$ cat src/rtl/pipe_stage_reg.sv
// pipe_stage_reg: reusable pipeline stage register carrying a control and a
// data bundle with valid/ready handshake, stall back-pressure, flush with
// bubble insertion, an optional skid entry and a saturating stall counter.
// Empty entries always hold a zero control bundle so that an empty stage
// behaves as a NOP downstream; data bundles are only cleared by reset.
module pipe_stage_reg #(
    parameter int CTRL_W = 9,
    parameter int DATA_W = 128,
    parameter int SKID   = 0,
    parameter int CNT_W  = 16
) (
    input  logic              clk,
    input  logic              rst_n,
    input  logic              in_valid,
    output logic              in_ready,
    input  logic [CTRL_W-1:0] in_ctrl,
    input  logic [DATA_W-1:0] in_data,
    input  logic              flush,
    output logic              out_valid,
    input  logic              out_ready,
    output logic [CTRL_W-1:0] out_ctrl,
    output logic [DATA_W-1:0] out_data,
    output logic [CNT_W-1:0]  stall_cnt,
    input  logic              stall_clr
);

    logic              main_valid_q, main_valid_d;
    logic [CTRL_W-1:0] main_ctrl_q,  main_ctrl_d;
    logic [DATA_W-1:0] main_data_q,  main_data_d;
    logic              skid_valid_q, skid_valid_d;
    logic [CTRL_W-1:0] skid_ctrl_q,  skid_ctrl_d;
    logic [DATA_W-1:0] skid_data_q,  skid_data_d;
    logic [CNT_W-1:0]  stall_cnt_q,  stall_cnt_d;
    logic              in_xfer;
    logic              out_xfer;

    // With a skid entry, in_ready comes straight from a flop so the upstream
    // ready path is cut; without it, a full stage accepts only while draining.
    assign in_ready  = (SKID != 0) ? !skid_valid_q : (!main_valid_q || out_ready);
    assign out_valid = main_valid_q;
    assign out_ctrl  = main_ctrl_q;
    assign out_data  = main_data_q;
    assign stall_cnt = stall_cnt_q;

    // Next-state for the main/skid entries; flush overrides any transfer.
    always_comb begin
        main_valid_d = main_valid_q;
        main_ctrl_d  = main_ctrl_q;
        main_data_d  = main_data_q;
        skid_valid_d = skid_valid_q;
        skid_ctrl_d  = skid_ctrl_q;
        skid_data_d  = skid_data_q;
        in_xfer      = in_valid && in_ready;
        out_xfer     = main_valid_q && out_ready;
        if (flush) begin
            main_valid_d = 1'b0;
            main_ctrl_d  = '0;
            skid_valid_d = 1'b0;
            skid_ctrl_d  = '0;
        end else if (SKID == 0) begin
            if (in_xfer) begin
                main_valid_d = 1'b1;
                main_ctrl_d  = in_ctrl;
                main_data_d  = in_data;
            end else if (out_xfer) begin
                main_valid_d = 1'b0;
                main_ctrl_d  = '0;
            end
        end else begin
            // in_ready is low while the skid entry is full, so a skid refill
            // of main never coincides with an input transfer.
            if (out_xfer && skid_valid_q) begin
                main_valid_d = 1'b1;
                main_ctrl_d  = skid_ctrl_q;
                main_data_d  = skid_data_q;
                skid_valid_d = 1'b0;
                skid_ctrl_d  = '0;
            end else if (in_xfer && (!main_valid_q || out_xfer)) begin
                main_valid_d = 1'b1;
                main_ctrl_d  = in_ctrl;
                main_data_d  = in_data;
            end else if (in_xfer) begin
                skid_valid_d = 1'b1;
                skid_ctrl_d  = in_ctrl;
                skid_data_d  = in_data;
            end else if (out_xfer) begin
                main_valid_d = 1'b0;
                main_ctrl_d  = '0;
            end
        end
    end

    // Saturating count of cycles where a beat is presented but not taken.
    always_comb begin
        stall_cnt_d = stall_cnt_q;
        if (stall_clr) begin
            stall_cnt_d = '0;
        end else if (main_valid_q && !out_ready && (stall_cnt_q != {CNT_W{1'b1}})) begin
            stall_cnt_d = stall_cnt_q + CNT_W'(1);
        end
    end

    // State registers; reset drops every held beat and clears all fields.
    always_ff @(posedge clk or negedge rst_n) begin
        if (!rst_n) begin
            main_valid_q <= 1'b0;
            main_ctrl_q  <= '0;
            main_data_q  <= '0;
            skid_valid_q <= 1'b0;
            skid_ctrl_q  <= '0;
            skid_data_q  <= '0;
            stall_cnt_q  <= '0;
        end else begin
            main_valid_q <= main_valid_d;
            main_ctrl_q  <= main_ctrl_d;
            main_data_q  <= main_data_d;
            skid_valid_q <= skid_valid_d;
            skid_ctrl_q  <= skid_ctrl_d;
            skid_data_q  <= skid_data_d;
            stall_cnt_q  <= stall_cnt_d;
        end
    end

endmodule

$ cat config.mk
export PLATFORM = ihp-sg13g2
export DESIGN_NAME = pipe_stage_reg
export DESIGN_NICKNAME = d
export VERILOG_FILES = /design/src/rtl/pipe_stage_reg.sv
export SDC_FILE = /design/constraint.sdc
export NUM_CORES = 1
export LEC_CHECK = 0
export BUFFER_PORTS_ARGS = -buffer_cell sg13g2_buf_2
export CORE_ASPECT_RATIO = 1.4
export CORE_MARGIN = 18
export CORE_UTILIZATION = 52
export CTS_CLUSTER_SIZE = 7
export DETAILED_ROUTE_END_ITERATION = 7
export GPL_ROUTABILITY_DRIVEN = 1
export HOLD_SLACK_MARGIN = 0.08
export PLACE_DENSITY = 0.88
export SLEW_MARGIN = 20
export SYNTH_ARGS = -nofsm -noshare
export SYNTH_HDL_FRONTEND = slang
export SYNTH_SLANG_ARGS = --single-unit
$ cat constraint.sdc
create_clock -name clk -period 1.9 [get_ports clk]
set_input_delay 0.285 -clock clk [delete_from_list [all_inputs] [get_ports clk]]
set_output_delay 0.285 -clock clk [all_outputs]
set_load 0.02 [all_outputs]
==> flow_summary.yaml, run 1 <==
run_status:
  status: "complete, but fails checks"
  violations: "max-fanout violations"
cells_and_area:
  layout-drive-gt1-share: 0.4398
  antenna_cells: 0
  fillerInstances: 805
  syn2layout_area_growth_pct: 41.41
  multi_input_area_sq_mm: 0.003273
  fin_nets: 953
  regArea_sq_mm: 0.007544
yosys:
  synth_nets: 556
  yosysWarningCount: 1
  synth_cell_types: 25
  synth_top_cells_by_area: "dfrbpq_1 (68%), mux2_1 (22%), buf_2 (1.3%)"
  synth_top_area_cell: "dfrbpq_1"
  ys_seq_area_frac: 0.6797
  synthCells: 413
  avgSynthCellArea_sq_um: 26.87
  synth_top_area_frac: 0.6797
  synthFlopType: "dfrbpq_1"
  synth_area_sq_mm: 0.01110
  synth_commonest_cells: "dfrbpq_1 (154), mux2_1 (134), inv_1 (17)"
  yosysMostFrequentCell: "dfrbpq_1"
  synth_seq_cells: 154
worst_setup_path:
  r2r_cells: 7
  cp-start-kind: "primary input"
  r2r-end: "out_data[5]$_DFFE_PN0P_"
  cp.arrival_ns: 1.66
  critPathLaunch: "flush"
  endpoint_kind: "flop"
  crit_required_ns: 2.14
  crit_end: "out_data[5]$_DFFE_PN0P_"
  r2r_start: "out_valid$_DFFE_PN0P_"
  cp_max_fo: 8
  reg2reg_slack_ns: 0.52
  path_class: "primary input to flop"
routing:
  vias: 4797
  wl_metal3_um: 11080
  drtAntennaViolNets: 0
  wl_um: 27690
  drc: 0
  wl_metal4_um: 654
  drt_pass1_iterations: 4
  drt_iter0_drc: 238
  wl_metal2_um: 15960
  wl_per_cell_um: 34.02
  routed_via_density: 5.893
clock_tree:
  clockBufferDepth: 3
  cts_made_buffers: 49
  post_cts_resized: 0
  clk_latency_ns: 0.36
  htreeDepth: 5
  clk_pin_slew_worst_paths_ns: 0.02
  cts_setup_buffers: 0
  cts_tree: "built"
  clock-sinks: 154
  root_buffer: "buf_8"
power:
  p_leak_nw: 473.7
  ir_worst_vdd_mv: 9.992
  p_total_mw: 9.885
  power_density_mw_per_mm2: 629.8
timing:
  rsz0062_at_grt: "false"
  setup_viol: 0
  clock_skew_ns: 0.005586
  final.setup.tns_ns: 0
  hold_viol: 0
  worst_pin_slew_ns: 0.3173
  relSlewSlack: 0.8734
  fin_crit_sh: 0.7486
  drv_fanout: 1
  period_minus_slack_ns: 1.422
  drv_slew: 0
  fmax_mhz: 703.0
grt:
  antenna_found_initial: 0
  track_usage: 0.1099
  grt_max_degree: 17
  grt_overflow: 0
  grt_pass1_vias: 4980
  grt_pass1_wl_um: 40950
die:
  die_area_sq_mm: 0.03331
  tap_cells: 0
  start_util: 0.5310
  core_region_area_sq_mm: 0.02090
  die_y_um: 208.9
  row_count: 45
  die_x_um: 159.5
  io_pins: 298
hold_path:
  min_from: "in_ctrl[6]"
  hold_class: "primary input to flop"
place:
  portBuffers: 297
  dp_hpwl_um: 22010
  gp_congestion: 0.5990
flow_run:
  cap_violations: 0
==> per-layer routing <==
metal / up-vias / global-route usage / share of wire
Metal3: 112 / 0.1532 / 0.40
Metal2: 2310 / 0.3020 / 0.58
Metal5: - / 0 / 0
Metal4: 0 / 0.002144 / 0.024
Metal1: 2375 / - / -
==> critical path: stages <==
cell,delay (ns)
dlygate4sd3_1,0.37
buf_2,0.09
nor3_2,0.11
buf_1,0.14
buf_1,0.10
buf_1,0.13
buf_1,0.22
mux2_1,0.21
==> through the flow <==
stage,cells,hold slack (ns),util,instance area (sq um),worst slack [ns]
global placement,754,0.2877,0.6739,14090,0.5083
floorplan,413,0.3355,-,11100,0.7275
CTS,813,0.08304,0.7501,15680,0.4956
detailed placement,755,0.2885,0.6742,14090,0.4586
global route,814,0.08095,0.7509,15690,0.3865
finish,814,0.09269,0.7509,15690,0.4776
==> cells in the final DEF, fill, tap and decap left out, types with 12 or more instances in the layout <==
cell type  instances
buf_1             61
buf_8             33
o21ai_1           13
mux2_1           134
nand2_1           13
a21oi_1           12
buf_16            16
buf_2            302
inv_1             23
dfrbpq_1         154
==> power by group <==
part,switching (mW),internal [mW],total [mW]
sequential,0.173,4.92,5.09
clock,1.08,2.50,3.58
combinational,0.627,0.583,1.21
total,1.88,8.00,9.88
==> cells by family (layout without fill, tap and decap cells) <==
logic type | after synthesis | after routing | synth area share
buffers and inverters | 38 | 439 | 0.02534
DFF | 154 | 154 | 0.6797
muxes | 135 | 135 | 0.2209
AOI/OAI and AO/OA | 26 | 26 | 0.02158
and+or+nand+nor | 60 | 60 | 0.05248
==> sequential cells by signal, indices dropped and copies added (netlist names) <==
name       cells
stall_cnt     16
out_data     128
out_valid      1
out_ctrl       9
==> what timing repair did <==
item,4_1_cts,5_1_grt
hold buffers,3,1
endpoints found under the setup margin,0,0
endpoints found under the hold margin,3,1
==> cell type report <==
cell class / count / area share
timing repair buffer: 367 / 0.2069
sequential: 154 / 0.4807
multi-input combinational: 221 / 0.2086
inverter: 17 / 0.005896
clock buffer: 49 / 0.09584
clock inverter: 6 / 0.002081
==> worst min path at each step <==
stage	cells past startpoint	endpoint	slack [ns]
2_1_floorplan	2	out_ctrl[0]$_DFFE_PN0P_	0.34
6_report	3	out_ctrl[6]$_DFFE_PN0P_	0.09
3_5_place_dp	2	out_ctrl[2]$_DFFE_PN0P_	0.29
3_3_place_gp	2	out_ctrl[4]$_DFFE_PN0P_	0.29
5_1_grt	2	out_data[114]$_DFFE_PN0P_	0.08
4_1_cts	3	out_ctrl[3]$_DFFE_PN0P_	0.08
No activity file was read; power rests on OpenSTA's default activity.
==> run 2, diff against run 1 <==
--- a/config.mk
+++ b/config.mk
@@ -5,15 +5,16 @@
 export SDC_FILE = /design/constraint.sdc
 export NUM_CORES = 1
 export LEC_CHECK = 0
+export ABC_AREA = 1
 export BUFFER_PORTS_ARGS = -buffer_cell sg13g2_buf_2
 export CORE_ASPECT_RATIO = 1.4
 export CORE_MARGIN = 18
-export CORE_UTILIZATION = 52
+export CORE_UTILIZATION = 44
 export CTS_CLUSTER_SIZE = 7
 export DETAILED_ROUTE_END_ITERATION = 7
 export GPL_ROUTABILITY_DRIVEN = 1
 export HOLD_SLACK_MARGIN = 0.08
-export PLACE_DENSITY = 0.88
+export PLACE_DENSITY = 0.79
 export SLEW_MARGIN = 20
 export SYNTH_ARGS = -nofsm -noshare
 export SYNTH_HDL_FRONTEND = slang
==> constraint.sdc (replaced) <==
create_clock -name clk -period 1.2 [get_ports clk]
set_input_delay 0.18 -clock clk [delete_from_list [all_inputs] [get_ports clk]]
set_output_delay 0.18 -clock clk [all_outputs]
set_load 0.02 [all_outputs]
==> flow_summary.yaml, run 2 <==
grt:
  grt_pass1_wl_um: 51670
  antenna_found_initial: 0
  grt_overflow: 0
  track_usage: 0.1216
  grt_max_degree: 17
  grt_pass1_vias: 6175
yosys:
  yosysMostFrequentCell: "dfrbpq_1"
  synth_top_area_frac: 0.6713
  synth_commonest_cells: "dfrbpq_1 (154), mux2_1 (128), inv_1 (29)"
  synth_area_sq_mm: 0.01124
  ys_seq_area_frac: 0.6713
  synth_nets: 590
  synth_top_cells_by_area: "dfrbpq_1 (67%), mux2_1 (21%), nand2_2 (2.2%)"
  synth_seq_cells: 154
  synth_top_area_cell: "dfrbpq_1"
  synthFlopType: "dfrbpq_1"
  avgSynthCellArea_sq_um: 25.14
  yosysWarningCount: 1
  synthCells: 447
  synth_cell_types: 16
timing:
  drv_fanout: 1
  worst_pin_slew_ns: 0.2240
  fmax_mhz: 608.6
  rsz0062_at_grt: "true"
  worst_hold_slack_ns: 0.1565
  setup_viol: 16
  hold_viol: 0
  final.setup.tns_ns: -5.895
  drv_slew: 0
  clock_skew_ns: 0.003951
  fin_crit_sh: 1.369
  layout_setup_ws_ns: -0.4431
  period_minus_slack_ns: 1.643
  relSlewSlack: 0.9107
worst_setup_path:
  r2r-end: "stall_cnt[5]$_DFFE_PN0P_"
  crit_required_ns: 1.43
  cp_max_fo: 7
  r2r_cells: 13
  crit_end: "stall_cnt[5]$_DFFE_PN0P_"
  r2r_start: "stall_cnt[0]$_DFFE_PN0P_"
  path_class: "flop to flop"
  reg2reg_slack_ns: -0.44
  cp.arrival_ns: 1.88
  endpoint_kind: "flop"
  critPathLaunch: "stall_cnt[0]$_DFFE_PN0P_"
  cp-start-kind: "flop"
die:
  die_area_sq_mm: 0.03851
  row_count: 49
  io_pins: 298
  die_y_um: 225.1
  core_region_area_sq_mm: 0.02489
  die_x_um: 171.1
  start_util: 0.4515
  tap_cells: 0
power:
  ir_worst_vdd_mv: 11.33
  power_density_mw_per_mm2: 868.0
  p_leak_nw: 614.4
routing:
  vias: 5960
  drc: 0
  wl_per_cell_um: 34.85
  routed_via_density: 5.815
  drt_iter0_drc: 337
  wl_metal4_um: 1591
  drtAntennaViolNets: 0
  drt_pass1_iterations: 5
  wl_metal2_um: 20200
  wl_um: 35730
  wl_metal3_um: 13930
clock_tree:
  clockBufferDepth: 3
  clk_latency_ns: 0.36
  cts_made_buffers: 49
  clock-sinks: 154
  root_buffer: "buf_8"
  cts_tree: "built"
  clk_pin_slew_worst_paths_ns: 0.03
  htreeDepth: 5
cells_and_area:
  fin_nets: 1163
  layout-drive-gt1-share: 0.4176
  final_cell_mix: "buf_2 (317), dfrbpq_1 (150), dlygate4sd3_1 (140)"
  largest_reg_flops: 128
  antenna_cells: 0
  fin_util: 0.7536
  layout_commonest_cell: "buf_2"
  syn2layout_area_growth_pct: 66.94
place:
  gp_congestion: 0.5989
  dp_hpwl_um: 22680
  portBuffers: 297
  dp_slack_ns: -0.3175
flow_run:
  cap_violations: 0
run_status:
  status: "complete, but fails checks"
  violations: "max-fanout violations, negative setup slack"
hold_path:
  hold_class: "primary input to flop"
==> run 2: cell types whose count changed after synthesis, moves of 10 or more <==
cell	change
buf_2	-16
nand3_1	+11
buf_1	+14
nand2_1	+10
nand2_2	+23
inv_1	+12
nor2_1	+10
==> run 2: final cells by class <==
class / instances / area, sq um
inverter: 29 / 161.5
sequential: 154 / 7552
timing repair buffer: 542 / 6104
clock inverter: 6 / 32.66
fill: 851 / 6133
clock buffer: 50 / 1511
multi-input combinational: 244 / 3400
==> run 2: cells by family after synthesis <==
logic type	after synthesis	share of synthesized area
AO/OA/AOI/OAI	13	0.01049
flip-flops	154	0.6713
multiplexers	128	0.2067
buffers and inverters	49	0.02906
AND/OR/NAND/NOR	103	0.08250
==> run 2: per-stage QoR <==
| stage | cell area [sq um] | std cells | total power, mW |
|---|---|---|---|
| 2_1_floorplan | 11250 | 447 | 9.024 |
| 6_report | 18760 | 1025 | 16.29 |
| 5_1_grt | 18760 | 1025 | 16.71 |
| 3_5_place_dp | 14690 | 820 | 10.11 |
| 4_1_cts | 18670 | 1023 | 16.15 |
| 3_3_place_gp | 14690 | 820 | 10.05 |
==> run 2: repair_timing <==
item | 4_1_cts | 5_1_grt
setup buffers | 8 | 3
setup endpoints to repair | 16 | 55
pin swaps | 5 | 8
hold buffers | 140 | 0
gates resized for setup | 12 | 17
hold endpoints to repair | 139 | 0
==> run 2: worst min-delay path by stage <==
stage,start,slack (ns),end,cells past startpoint
after detailed placement,out_ctrl[7]$_DFFE_PN0P_,0.29,out_ctrl[7]$_DFFE_PN0P_,2
after global routing,out_ready,0.15,out_ctrl[5]$_DFFE_PN0P_,4
after global placement,out_ctrl[7]$_DFFE_PN0P_,0.29,out_ctrl[7]$_DFFE_PN0P_,2
after CTS,out_ready,0.14,out_ctrl[5]$_DFFE_PN0P_,4
after floorplan,flush,0.23,out_valid$_DFFE_PN0P_,1
final,out_ready,0.16,out_ctrl[5]$_DFFE_PN0P_,4
==> run 2: per-layer routing <==
metal	GRT usage	share of wire
Metal2	0.3305	0.57
Metal3	0.1639	0.39
Metal4	0.009185	0.045
Metal5	0	0.00017
==> run 2: report_power, final <==
part	total (mW)	internal, mW	switching (mW)
clock	5.77	3.97	1.80
combinational	2.40	1.24	1.16
sequential	8.11	7.81	0.299
total	16.3	13.0	3.27
==> run 2: critical path, stage by stage, from the launching register on <==
cell	delay, ns
dfrbpq_2	0.19
nand2_2	0.06
nor3_2	0.08
nand4_1	0.16
nor3_2	0.14
nand4_1	0.13
buf_2	0.11
nor3_2	0.09
nand3_1	0.13
nand2_2	0.08
buf_8	0.09
buf_16	0.07
nand3_1	0.13
nand2_2	0.07
==> run 3, diff against run 2 <==
--- a/config.mk
+++ b/config.mk
@@ -15,6 +15,7 @@
 export GPL_ROUTABILITY_DRIVEN = 1
 export HOLD_SLACK_MARGIN = 0.08
 export PLACE_DENSITY = 0.79
+export SKIP_LAST_GASP = 1
 export SLEW_MARGIN = 20
 export SYNTH_ARGS = -nofsm -noshare
 export SYNTH_HDL_FRONTEND = slang
==> flow_summary.yaml, run 3 (synthesis gave the netlist of run 2 again) <==
run_status:
  status: "complete, but fails checks"
  violations: "max-fanout violations, negative setup slack"
die:
  tap_cells: 0
  start_util: 0.4515
  io_pins: 298
  die_x_um: 171.1
  row_count: 49
  die_area_sq_mm: 0.03851
  core_region_area_sq_mm: 0.02489
  die_y_um: 225.1
timing:
  rsz0062_at_grt: "true"
  layout_setup_ws_ns: -0.3590
  fmax_mhz: 641.4
  worst_pin_slew_ns: 0.2327
  relSlewSlack: 0.9072
  drv_slew: 0
  final.setup.tns_ns: -5.191
  setup_viol: 16
  drv_fanout: 1
  clock_skew_ns: 0.003800
  period_minus_slack_ns: 1.559
  hold_viol: 0
  fin_crit_sh: 1.299
grt:
  track_usage: 0.1213
  grt_overflow: 0
  antenna_found_initial: 0
  grt_pass1_vias: 6180
  grt_pass1_wl_um: 51560
  grt_max_degree: 17
cells_and_area:
  largest_reg_flops: 128
  layout_commonest_cell: "buf_2"
  fin_nets: 1165
  fin_area_sq_mm: 0.01875
  fillerInstances: 847
  layout-drive-gt1-share: 0.4177
  regArea_sq_mm: 0.007552
  multi_input_area_sq_mm: 0.003404
  syn2layout_area_growth_pct: 66.85
  final_cell_mix: "buf_2 (318), dfrbpq_1 (150), dlygate4sd3_1 (140)"
  antenna_cells: 0
routing:
  drt_iter0_drc: 312
  vias: 5939
  wl_per_cell_um: 34.70
  drc: 0
  routed_via_density: 5.783
  drt_pass1_iterations: 4
  drtAntennaViolNets: 0
  wl_um: 35640
worst_setup_path:
  path_class: "flop to flop"
  crit_chain: "nand2_2 -> nor3_2 -> nand4_1 -> nor3_2 -> nand4_1 -> nor3_2 -> nand3_1 -> nand2_2 -> buf_2 -> buf_8 -> nand3_1 -> nand2_1"
  cp-start-kind: "flop"
  cp.arrival_ns: 1.80
  slowest_stage: "dfrbpq_2"
  critPathMaxStageDelay_ns: 0.19
  crit_required_ns: 1.44
  endpoint_kind: "flop"
  cp_max_fo: 5
  path_common_cell: "nor3_2"
  r2r_cells: 12
place:
  dp_hpwl_um: 22680
  portBuffers: 297
  gp_congestion: 0.5989
  postPlaceCellArea_sq_mm: 0.01469
power:
  ir_worst_vdd_mv: 10.74
  p_leak_nw: 615.7
  power_density_mw_per_mm2: 868.3
clock_tree:
  cts_tree: "built"
  clockBufferDepth: 3
  root_buffer: "buf_8"
  htreeDepth: 5
  clk_pin_slew_worst_paths_ns: 0.03
  clock-sinks: 154
  clk_latency_ns: 0.36
  cts_made_buffers: 49
hold_path:
  hold_depth: 4
  hold_class: "primary input to flop"
flow_run:
  cap_violations: 0
-- run 3: changes by cell type in the layout (fill, tap and decap cells not counted), sizes merged --
cell | previous run | this run
buf | 452 | 454
-- run 3: final cells by class --
| class | instances | share of cell area |
|---|---|---|
| timing repair buffer | 544 | 0.3248 |
| sequential | 154 | 0.4027 |
| clock inverter | 6 | 0.001742 |
| multi-input combinational | 244 | 0.1815 |
| clock buffer | 50 | 0.08060 |
| inverter | 29 | 0.008612 |
-- run 3: per-layer routing --
layer   global-route usage  wire length, um
Metal2              0.3301            20090
Metal3              0.1631            13920
Metal4            0.009414             1633
Metal5                   0                0
-- run 3: worst max-delay path: cells and delay by family, from the launching register on --
family	cells	cell delay, ns
simple gates	10	1.08
buf+inv	2	0.17
flops	1	0.19
-- run 3: path summary, 6_finish.rpt --
check                                    startpoint  slack (ns)                         to
setup / recovery           stall_cnt[0]$_DFFE_PN0P_       -0.36   stall_cnt[3]$_DFFE_PN0P_
max in group asynchronous                     rst_n        0.64  out_data[121]$_DFFE_PN0P_
setup reg to reg           stall_cnt[0]$_DFFE_PN0P_       -0.36   stall_cnt[3]$_DFFE_PN0P_
hold reg to reg             out_ctrl[7]$_DFFE_PN0P_        0.30    out_ctrl[7]$_DFFE_PN0P_
hold / removal                            out_ready        0.16    out_ctrl[5]$_DFFE_PN0P_
min in group asynchronous                     rst_n        0.21    out_ctrl[6]$_DFFE_PN0P_
-- run 3: repair_timing --
action                     4_1_cts  5_1_grt
pin swaps                        5        5
hold endpoints to repair       139        0
resized for setup                9       18
hold buffers                   140        0
setup endpoints to repair       16       55
setup buffers                    8        4
-- run 3: stage by stage --
step	power [mW]	instances	worst slack, ns	hold WS, ns	util
finish	16.28	1027	-0.3590	0.1600	0.7533
global route	16.71	1027	-0.4606	0.1513	0.7533
CTS	16.14	1023	-0.2955	0.1356	0.7487
detailed placement	10.11	820	-0.3175	0.2923	0.5901
global placement	10.05	820	-0.2366	0.2884	0.5901
floorplan	9.024	447	-0.4258	0.2327	-
-- run 3: report_power, final --
group          internal (mW)  switching [mW]
combinational           1.24            1.17
clock                   3.97            1.80
sequential              7.81           0.299
total                   13.0            3.26
